$ cat src/rtl/serial_adder.sv
// Bit-serial WIDTH-bit adder: operands latched on start, summed LSB-first.
// Optional subtract mode: define SERIAL_ADDER_SUB_EN to add the sub port.

module full_adder (
  input  logic a,
  input  logic b,
  input  logic ci,
  output logic s,
  output logic co
);

  assign s  = a ^ b ^ ci;
  assign co = (a & b) | (ci & (a ^ b));

endmodule

module serial_adder #(
  parameter int WIDTH = 8
) (
  input  logic             clk,
  input  logic             reset,
  input  logic             start,
  input  logic [WIDTH-1:0] a,
  input  logic [WIDTH-1:0] b,
  input  logic             c_in,
`ifdef SERIAL_ADDER_SUB_EN
  input  logic             sub,
`endif
  output logic             busy,
  output logic             done,
  output logic [WIDTH-1:0] sum,
  output logic             c_out
);

  localparam int CW = $clog2(WIDTH + 1);

  typedef enum logic [1:0] {
    IDLE,
    SHIFT,
    DONE
  } state_t;

  state_t state, state_n;

  logic [WIDTH-1:0] a_q;
  logic [WIDTH-1:0] b_q;
  logic [WIDTH-1:0] res_q;
  logic [WIDTH-1:0] res_n;
  logic             carry_q;
  logic [CW-1:0]    cnt_q;
  logic             fa_s;
  logic             fa_co;
  logic             last;
  logic [WIDTH-1:0] b_ld;
  logic             c_ld;

`ifdef SERIAL_ADDER_SUB_EN
  // Two's complement subtract: a + ~b + 1, c_out=1 means no borrow.
  always_comb begin
    b_ld = sub ? ~b : b;
    c_ld = sub ? 1'b1 : c_in;
  end
`else
  always_comb begin
    b_ld = b;
    c_ld = c_in;
  end
`endif

  full_adder u_fa (
    .a  (a_q[0]),
    .b  (b_q[0]),
    .ci (carry_q),
    .s  (fa_s),
    .co (fa_co)
  );

  assign last = (cnt_q == CW'(WIDTH - 1));

  // New sum bit enters at the MSB so bit 0 lands at the LSB after WIDTH shifts.
  always_comb begin
    res_n            = res_q >> 1;
    res_n[WIDTH-1]   = fa_s;
  end

  always_ff @(posedge clk) begin
    if (reset) state <= IDLE;
    else       state <= state_n;
  end

  always_comb begin
    state_n = state;
    unique case (state)
      IDLE:    if (start) state_n = SHIFT;
      SHIFT:   if (last)  state_n = DONE;
      DONE:    state_n = IDLE;
      default: state_n = IDLE;
    endcase
  end

  always_ff @(posedge clk) begin
    if (reset) begin
      a_q     <= '0;
      b_q     <= '0;
      res_q   <= '0;
      carry_q <= 1'b0;
      cnt_q   <= '0;
      sum     <= '0;
      c_out   <= 1'b0;
    end else begin
      unique case (state)
        IDLE: begin
          if (start) begin
            a_q     <= a;
            b_q     <= b_ld;
            carry_q <= c_ld;
            res_q   <= '0;
            cnt_q   <= '0;
          end
        end
        SHIFT: begin
          a_q     <= a_q >> 1;
          b_q     <= b_q >> 1;
          res_q   <= res_n;
          carry_q <= fa_co;
          cnt_q   <= cnt_q + 1'b1;
          if (last) begin
            sum   <= res_n;
            c_out <= fa_co;
          end
        end
        default: ;
      endcase
    end
  end

  assign busy = (state == SHIFT);
  assign done = (state == DONE);

endmodule

$ cat config.mk
export PLATFORM = ihp-sg13g2
export DESIGN_NAME = serial_adder
export DESIGN_NICKNAME = d
export VERILOG_FILES = /design/src/rtl/serial_adder.sv
export SDC_FILE = /design/constraint.sdc
export NUM_CORES = 1
export LEC_CHECK = 0
export ABC_AREA = 1
export ABC_CLOCK_PERIOD_IN_PS = 2410
export BUFFER_PORTS_ARGS = -buffer_cell sg13g2_buf_2
export CAP_MARGIN = 25
export CORE_ASPECT_RATIO = 1.1
export CORE_MARGIN = 24
export CORE_UTILIZATION = 38
export CTS_CLUSTER_SIZE = 5
export DETAILED_ROUTE_END_ITERATION = 6
export SLEW_MARGIN = 5
export SYNTH_ARGS = -nofsm -noshare
export SYNTH_HDL_FRONTEND = slang
export SYNTH_SLANG_ARGS = --single-unit
$ cat constraint.sdc
create_clock -name clk -period 2.41 [get_ports clk]
set_input_delay 0 -clock clk [delete_from_list [all_inputs] [get_ports clk]]
set_output_delay 0 -clock clk [all_outputs]
set_load 0.1 [all_outputs]
==> results of run 1 <==
==> flip-flops by register name, indices dropped and copies added, names as in the netlist <==
| signal | flops |
|---|---|
| sum | 8 |
| c_out | 1 |
| state | 2 |
| res_q | 7 |
| cnt_q | 4 |
| b_q | 8 |
| carry_q | 1 |
| a_q | 8 |
==> per-layer routing <==
metal   up-vias  global-route usage, %  part of all wire, %
Metal4        0                      0                  1.1
Metal5        -                      0                    0
Metal3       14                   6.83                   45
Metal1      866                      -                    -
Metal2      640                   10.7                   54
==> critical path, delay by kind of cell (launching register included) <==
family / cells / cell delay (ns)
buf+inv: 4 / 0.66
flops: 1 / 0.21
compound gates: 2 / 0.15
simple gates: 2 / 0.13
==> power by group <==
part / total (mW) / switching, mW / internal [mW]
registers: 0.919 / 0.0109 / 0.908
clock network: 0.282 / 0.144 / 0.138
logic: 0.114 / 0.0606 / 0.0536
total: 1.31 / 0.215 / 1.10
==> placed cells by master (no fill, tap or decap) <==
master and n:
a22oi_1 8, nor2_1 17, dlygate4sd3_1 17, nor2_2 2
o21ai_1 18, nor3_1 3, nor2b_1 17, nand2_1 28
a21oi_1 34, tiehi 39, nand3_1 10, nand2_2 2
buf_1 16, buf_2 30, dfrbpq_1 39, buf_4 9
inv_2 1, nand2b_1 1, inv_1 9
==> worst max path at each step <==
stage	from	endpoint	slack, ns	depth (start not counted)
2_1_floorplan	state[0]	res_q[7]	1.29	5
3_3_place_gp	state[0]	b_q[3]	1.18	8
3_5_place_dp	state[0]	b_q[4]	1.13	8
4_1_cts	state[0]	b_q[4]	1.13	8
5_1_grt	state[0]	b_q[4]	1.00	8
6_report	state[0]	b_q[4]	1.13	8
==> repair_timing <==
item,4_1_cts,5_1_grt
hold endpoints to repair,17,1
hold buffers,16,1
endpoints found under the setup margin,0,0
==> metrics by stage <==
step | util (%) | setup slack, ns | std cells
after global routing | 51.0 | 1.00 | 300
after detailed placement | 46.0 | 1.13 | 273
after CTS | 50.8 | 1.13 | 299
after global placement | 46.0 | 1.18 | 273
after floorplan | - | 1.29 | 240
final | 51.0 | 1.13 | 300
==> cells by family after synthesis <==
| logic type | after synthesis |
|---|---|
| other | 1 |
| AO/OA/AOI/OAI | 60 |
| flip-flops | 39 |
| buffers and inverters | 22 |
| AND/OR/NAND/NOR | 80 |
==> final cells by class <==
cell class,instances,area [um2],share of cell area [%]
clock buffers,9,131,3.07
clock inverters,1,5.44,0.128
inverters,9,50.8,1.19
multi-input cells,140,1210,28.4
flip-flops and latches,39,1910,44.9
tie cells,39,283,6.65
repair buffers,63,666,15.6
==> metrics.csv, run 1 <==
metric,value,unit
post-synthesis sequential area ratio,58.2,%
most numerous cell in the Yosys netlist,dfrbpq_1,
post-synthesis instance total,202,
class of the worst hold path,in -> reg,
Critical Path Most Common Cell,buf_1,
main combinational cell family by area after synthesis,simple AND/OR/NAND/NOR gates,
Longest Clk Path Bufs,2,
CTS Buf Count,9,
post-layout min period,1.28,ns
"Cell Area, Placed",0.00384,mm2
GRT Total Usage,4.29,%
remaining global-route overflow,0,
FF-to-FF setup slack,1.13,ns
Sink Count,39,
"Reg clk slew, reported paths",0.04,ns
post-CTS sizing,0,
Synth top area share,58.2,%
DR pass1 iterations,4,
FF-to-FF Start,state[0],
Final Wtd Congestion,0.450,
Tcrit/Tclk final,53.1,%
# Taps,0,
Metal3 wire len,2590,um
Layout Skew,0.00426,ns
Antenna Violating Nets Remaining,0,
Synth Cell Area,0.00329,mm2
Compound-Gate Fraction of Synth Area,17.0,%
first-pass GRT wire length,9400,um
simple-gate portion of the synthesized area,19.8,%
Port Buf Inserts,30,
Max-slew headroom,91.2,%
# Max-Cap Violations,0,
CP cell instances,nand2_2 -> buf_1 -> buf_1 -> buf_1 -> buf_1 -> nor2b_1 -> a21oi_1 -> a21oi_1,
multiplexer share of the synthesized area,0,%
die area,0.0199,mm2
startpoint types,flip-flop,
area grow syn2layout,29.5,%
Setup TNS,0,ns
CTS tree,done,
"slowest stage cell, crit path",dfrbpq_1,
Final Power,1.31,mW
status,finished clean,
die height,146,um
Final Hold Fails,0,
leakage,272,nW
DR DRC count,0,
Initial Utilization,39.4,%
H-tree levels,3,
critical path class,reg -> reg,
Seq cells post-synth,39,
Netlist cell types,17,
CP endpoint kind,flip-flop,
CORE AREA,0.00835,mm2
DR WL Metal4,66,um
post-CTS setup buffer count,0,
Final setup viols,0,
largest net degree at the start of global routing,9,
WL per Instance,19.4,um
leading register cell type out of synthesis,dfrbpq_1,
Hold Startpoint,c_in,
wire length on Metal2,3150,um
Mapped Avg Cell Area,16.3,um2
worst skew pair latency,0.23,ns
max-fanout violation count,0,
Die Wd,137,um
layout cell share with drive strength beyond 1,14.7,%
hold path cells,5,
worst-case reg-to-reg path depth,8,
Fmax,782,MHz
CP required,2.51,ns
synth cell count leaders,"dfrbpq_1, a21oi_1, nand2_1, o21ai_1",
synth warn,1,
# fillers,496,
DR vias,1520,
# IOs,31,
Diodes inserted,0,
vias in the first global route,1610,
Worst R2R End,b_q[4],
Synth area leaders,"dfrbpq_1, a21oi_1, nand2_1",
design area,0.00426,mm2
cell taking the most area after synthesis,dfrbpq_1,
pins over their slew limit,0,
nets@finish,321,
area share of xor/xnor cells in the synthesized design,0,%
dpl hpwl,4480,um
PwrDens,309,mW/mm2
worst endpoint data arrival time,1.38,ns
Hold WS,0.0455,ns
RSZ-0062 raised after global routing,no,
Rows,25,
Worst IR Drop VDD,0.00266,V
"Endpoint, Worst Hold",carry_q,
Slew @ Worst Pin,0.221,ns
clock root buffer,buf_4,
Routed WL,5810,um
Initial DRC Count,83,
worst-path fanout max,8,
max incr delay on CP,0.21,ns
antenna violations before repair,0,
DR vias/cell,5.07,
Power figures use the tool's default switching activity.
==> run 2: changes to the inputs <==
--- a/config.mk
+++ b/config.mk
@@ -5,8 +5,8 @@
 export SDC_FILE = /design/constraint.sdc
 export NUM_CORES = 1
 export LEC_CHECK = 0
-export ABC_AREA = 1
-export ABC_CLOCK_PERIOD_IN_PS = 2410
+export ABC_AREA = 0
+export ABC_CLOCK_PERIOD_IN_PS = 1150
 export BUFFER_PORTS_ARGS = -buffer_cell sg13g2_buf_2
 export CAP_MARGIN = 25
 export CORE_ASPECT_RATIO = 1.1
==> constraint.sdc (replaced) <==
create_clock -name clk -period 1.15 [get_ports clk]
set_input_delay 0 -clock clk [delete_from_list [all_inputs] [get_ports clk]]
set_output_delay 0 -clock clk [all_outputs]
set_load 0.1 [all_outputs]
==> metrics.csv, run 2 <==
metric,value,unit,change
Mapped Avg Cell Area,17.7,um2,+9.0%
post-CTS setup buffer count,0,,unchanged
H-tree levels,3,,unchanged
CTS tree,done,,
final critical-path setup slack,0.109,ns,-1.02 ns
RSZ-0062 raised after global routing,no,,
Final Hold Fails,0,,unchanged
area of the multi-input gates,0.00136,mm2,+12%
FF-to-FF Start,state[0],,
Slew @ Worst Pin,0.225,ns,+0.00410 ns
leading register cell type out of synthesis,dfrbpq_1,,
remaining global-route overflow,0,,unchanged
leakage,292,nW,+7.3%
"slowest stage cell, crit path",buf_2,,
Tcrit/Tclk final,90.5,%,
Port Buf Inserts,30,,unchanged
# fillers,529,,+6.7%
worst-path fanout max,8,,unchanged
main combinational cell family by area after synthesis,simple AND/OR/NAND/NOR gates,,
post-synthesis instance total,197,,-2.5%
worst endpoint data arrival time,1.04,ns,-0.34 ns
GR Util Metal2,11.7,%,+0.97 points
Netlist cell types,23,,+6
Routed WL,5970,um,+2.7%
DR DRC count,0,,unchanged
clock root buffer,buf_4,,
Worst IR Drop VDD,0.00514,V,+93%
area share of xor/xnor cells in the synthesized design,0.831,%,+0.83 points
"commonest non-fill, non-tap cell in the layout",nor2_1,,
"Reg clk slew, reported paths",0.04,ns,about the same
class of the worst hold path,in -> reg,,
Hold WS,0.0392,ns,-0.00629 ns
CP required,1.15,ns,-1.36 ns
simple-gate portion of the synthesized area,22.6,%,+2.8 points
Final setup viols,0,,unchanged
Synth area leaders,"dfrbpq_1, nor2_1, mux2_1",,
DR vias/cell,5.19,,+2.4%
nets@finish,306,,-4.7%
WL per Instance,21.0,um,+8.1%
# IOs,31,,unchanged
layout cell share with drive strength beyond 1,16.8,%,+2.2 points
Top delay family on crit path,buffers and inverters,,
"commonest cells after routing, fill and taps aside","nor2_1, dfrbpq_1, tiehi, buf_2, nand2_1",,
worst skew pair latency,0.22,ns,about the same
Hold Startpoint,a[7],,
max incr delay on CP,0.27,ns,+0.06 ns
# Max-Cap Violations,0,,unchanged
CP cell instances,nand2b_2 -> inv_2 -> buf_1 -> buf_2,,
Synth Cell Area,0.00349,mm2,+6.4%
Sink Count,39,,unchanged
Synth top area share,54.7,%,-3.5 points
Crit path buffers/inverters,3,,-1
GRT Total Usage,4.22,%,-0.072 points
Die Wd,139,um,+2.0%
Antenna Violating Nets Remaining,0,,unchanged
Worst Setup SP,state[0],,
dpl hpwl,4640,um,+3.6%
largest net degree at the start of global routing,9,,unchanged
Reg area,0.00191,mm2,unchanged
multiplexer share of the synthesized area,7.79,%,+7.8 points
Layout Skew,0.00536,ns,+0.00110 ns
DP Worst Slack,0.0828,ns,-1.05 ns
CTS Buf Count,9,,unchanged
Fmax,961,MHz,
Metal3 GRT Util,5.95,%,-0.88 points
CP endpoint kind,primary output,,
area grow syn2layout,19.3,%,
synth warn,1,,unchanged
Setup TNS,0,ns,unchanged
CORE AREA,0.00862,mm2,+3.3%
Final Wtd Congestion,0.482,,+7.2%
DR pass1 iterations,4,,unchanged
Initial Utilization,40.5,%,+1.2 points
status,finished clean,,
max-fanout violation count,0,,unchanged
GRT Max-Usage Layer,Metal2,,
critical path class,reg -> out,,
post-layout min period,1.04,ns,
cell taking the most area after synthesis,dfrbpq_1,,
most numerous cell in the Yosys netlist,nor2_1,,
Rows,25,,unchanged
DR vias,1478,,-2.8%
# Taps,0,,unchanged
largest registers,"a_q x8, b_q x8, sum x8",,
antenna violations before repair,0,,unchanged
Initial DRC Count,95,,+14%
Diodes inserted,0,,unchanged
post-synthesis sequential area ratio,54.7,%,-3.5 points
Seq cells post-synth,39,,unchanged
die height,149,um,+2.1%
Metal4 GRT Util,0,%,unchanged
die area,0.0207,mm2,+4.2%
Longest Clk Path Bufs,2,,unchanged
first-pass GRT wire length,9630,um,+2.4%
startpoint types,flip-flop,,
Compound-Gate Fraction of Synth Area,7.62,%,-9.4 points
synth cell count leaders,"nor2_1, dfrbpq_1, nand2_1, nor3_1, mux2_1",,
vias in the first global route,1552,,-3.6%
PwrDens,654,mW/mm2,+110%
Max-slew headroom,91.0,%,-0.16 points
pins over their slew limit,0,,unchanged
==> run 2: routing by layer <==
layer,up-vias,wire length [um]
Metal5,-,0
Metal1,832,-
Metal3,26,2320
Metal2,620,3510
Metal4,0,134
==> run 2: what timing repair did <==
item	4_1_cts	5_1_grt
resized for setup	0	1
endpoints found under the setup margin	0	8
hold buffers	1	0
hold endpoints to repair	4	0
==> run 2: cell families after synthesis <==
family / count (synthesis)
other: 1
AO/OA/AOI/OAI: 27
AND/OR/NAND/NOR: 98
buffers and inverters: 15
multiplexers: 15
XOR/XNOR: 2
flip-flops: 39
==> run 2: report_power, final <==
part	internal, mW	total, mW	switching (mW)
Clock	0.289	0.596	0.307
Combinational	0.0969	0.212	0.115
Sequential	1.90	1.92	0.0232
==> run 2: worst paths after layout <==
| check | to | cells past startpoint | slack, ns |
|---|---|---|---|
| worst max-delay path | busy | 4 | 0.11 |
| worst min-delay path | a_q[7] | 4 | 0.04 |
| worst max register to register | b_q[2] | 6 | 0.13 |
| worst min register to register | sum[1] | 2 | 0.30 |
==> run 2: metrics by stage <==
| step | utilization (%) | total power, mW | instance area [um2] | cells |
|---|---|---|---|---|
| detailed placement | 46.6 | 2.15 | 4010 | 274 |
| floorplan | - | 2.11 | 3770 | 235 |
| CTS | 48.3 | 2.75 | 4170 | 285 |
| global placement | 46.6 | 2.15 | 4010 | 274 |
| finish | 48.4 | 2.73 | 4170 | 285 |
| global route | 48.4 | 2.84 | 4170 | 285 |
==> run 2: worst min-delay path, stage by stage <==
cell     delay (ns)
buf_2          0.06
nor2b_1        0.07
a22oi_1        0.06
nor2_1         0.04
==> run 2: cell type report <==
| cell class | count | area share, % |
|---|---|---|
| flip-flops and latches | 39 | 45.8 |
| repair buffers | 52 | 11.0 |
| tie cells | 39 | 6.79 |
| inverters | 3 | 0.435 |
| clock inverters | 1 | 0.131 |
| clock buffers | 9 | 3.13 |
| multi-input cells | 142 | 32.7 |
==> run 3: changes to the inputs <==
--- a/config.mk
+++ b/config.mk
@@ -17,4 +17,5 @@
 export SLEW_MARGIN = 5
 export SYNTH_ARGS = -nofsm -noshare
 export SYNTH_HDL_FRONTEND = slang
+export SYNTH_HIERARCHICAL = 1
 export SYNTH_SLANG_ARGS = --single-unit
==> metrics.csv, run 3 <==
metric,value,unit,change
"slowest stage cell, crit path",dfrbpq_1,,
CORE AREA,0.00975,mm2,+13%
# Taps,0,,unchanged
leading register cell type out of synthesis,dfrbpq_1,,
# IOs,31,,unchanged
Port Buf Inserts,30,,unchanged
synth warn,4,,+3
Synth Cell Area,0.00385,mm2,+10%
die height,154,um,+3.3%
worst skew pair latency,0.23,ns,about the same
Final Wtd Congestion,0.458,,-4.9%
RSZ-0062 raised after global routing,no,,
Top delay family on crit path,buffers and inverters,,
Synth top area share,49.7,%,-5.0 points
most numerous cell in the Yosys netlist,dfrbpq_1,,
Seq cells post-synth,39,,unchanged
post-synthesis sequential area ratio,49.7,%,-5.0 points
H-tree levels,3,,unchanged
Routed WL,6880,um,+15%
Max-slew headroom,91.4,%,+0.33 points
startpoint types,flip-flop,,
Reg area,0.00191,mm2,about the same
PwrDens,565,mW/mm2,-14%
Fmax,975,MHz,+1.5%
largest net degree at the start of global routing,9,,unchanged
leakage,322,nW,+10%
critical path class,reg -> reg,,
worst endpoint data arrival time,1.10,ns,+0.06 ns
Initial DRC Count,102,,+7.4%
Die Wd,144,um,+3.2%
Critical Path Most Common Cell,buf_1,,
Tcrit/Tclk final,89.2,%,-1.3 points
Initial Utilization,39.5,%,-1.1 points
CP required,1.23,ns,+0.08 ns
Hold WS,0.0806,ns,+0.0415 ns
dpl cells,308,,+12%
DR DRC count,0,,unchanged
# Max-Cap Violations,0,,unchanged
Crit path buffers/inverters,2,,-1
antenna violations before repair,0,,unchanged
Rows,27,,+8.0%
Final setup viols,0,,unchanged
# fillers,584,,+10%
synth cell count leaders,"dfrbpq_1, nand2_1, nor2b_1, inv_1",,
CP cell instances,nand2b_1 -> buf_1 -> buf_1 -> nand2_1 -> a221oi_1,,
Diodes inserted,0,,unchanged
DR vias,1780,,+20%
WL per Instance,20.5,um,-2.3%
"commonest non-fill, non-tap cell in the layout",tiehi,,
"Reg clk slew, reported paths",0.04,ns,about the same
Sink Count,39,,unchanged
dpl hpwl,5130,um,+11%
vias in the first global route,1831,,+18%
DR pass1 iterations,5,,+1
GRT Total Usage,4.51,%,+0.29 points
worst-path fanout max,8,,unchanged
post-layout min period,1.03,ns,-0.0151 ns
CP endpoint kind,flip-flop,,
remaining global-route overflow,0,,unchanged
Netlist cell types,29,,+26%
max-fanout violation count,0,,unchanged
cell taking the most area after synthesis,dfrbpq_1,,
largest registers,"a_q x8, b_q x8, sum x8",,
max incr delay on CP,0.21,ns,-0.06 ns
Setup TNS,0,ns,unchanged
final core occ,50.6,%,+2.3 points
status,finished clean,,
post-CTS setup buffer count,0,,unchanged
Layout Skew,0.00635,ns,+0.000986 ns
die area,0.0221,mm2,+6.7%
Synth area leaders,"dfrbpq_1, a221oi_1, nor2b_1",,
Antenna Violating Nets Remaining,0,,unchanged
clock root buffer,buf_4,,
area of the multi-input gates,0.00163,mm2,+20%
area grow syn2layout,28.3,%,
Longest Clk Path Bufs,2,,unchanged
CTS tree,done,,
Final Hold Fails,0,,unchanged
nets@finish,357,,+17%
Slew @ Worst Pin,0.216,ns,-0.00839 ns
"commonest cells after routing, fill and taps aside","tiehi, dfrbpq_1, buf_2, nand2_1",,
CTS Buf Count,9,,unchanged
DR vias/cell,5.30,,+2.2%
Mapped Avg Cell Area,16.8,um2,-5.3%
layout cell share with drive strength beyond 1,15.2,%,-1.7 points
class of the worst hold path,in -> reg,,
pins over their slew limit,0,,unchanged
final cell count without fillers,336,,+18%
first-pass GRT wire length,11100,um,+15%
post-synthesis instance total,229,,+16%
Worst IR Drop VDD,0.00483,V,-6.0%
[run 3: final timing paths]
kind	start	end	slack [ns]	cells past startpoint
setup / recovery	state[1]	b_q[5]	0.12	5
hold / removal	start	a_q[7]	0.08	4
setup reg to reg	state[1]	b_q[5]	0.12	5
hold reg to reg	b_q[6]	b_q[6]	0.30	2
[run 3: final cells by class]
cell class / instances / share of cell area, %
clock inverter: 1 / 0.110
clock buffer: 9 / 2.65
multi-input combinational: 151 / 33.1
timing repair buffer: 77 / 17.4
tie: 39 / 5.74
sequential: 39 / 38.8
inverter: 20 / 2.28
[run 3: timing repair]
item | CTS | global route
hold endpoints to repair | 17 | 1
hold buffers | 17 | 1
gates resized for setup | 1 | 4
endpoints found under the setup margin | 1 | 2
[run 3: tightest hold or removal path: cells and delay by family]
family,cells,cell delay [ns]
AND/OR/NAND/NOR,2,0.14
AO/OA/AOI/OAI,1,0.05
buffers and inverters,1,0.08
[run 3: per-stage QoR]
stage	instance area [um2]	setup slack, ns	power [mW]
final	4940	0.124	2.79
after global routing	4940	0.0307	2.91
after CTS	4900	0.0251	2.81
after detailed placement	4490	0.136	2.17
after global placement	4490	0.141	2.17
after floorplan	4120	0.0941	2.10
[run 3: cells by family (layout without fill, tap and decap cells)]
family,after synthesis,count (layout),synth area share (%)
AOI/OAI and AO/OA,42,42,12.2
xor gates and xnor gates,2,2,0.755
buffers and inverters,38,107,7.74
DFF,39,39,49.7
muxes,10,10,4.72
other,1,39,0.189
and+or+nand+nor,97,97,24.7
[run 3: power by group]
group / internal (mW) / switching, mW
combinational: 0.135 / 0.130
sequential: 1.90 / 0.0251
clock: 0.289 / 0.311
[run 3: layer usage]
layer / share of wire, % / wire length, um / global-route usage, %
Metal2: 56 / 3860 / 11.4
Metal5: 0 / 0 / 0
Metal3: 43 / 2930 / 7.01
Metal4: 1.4 / 94 / 0
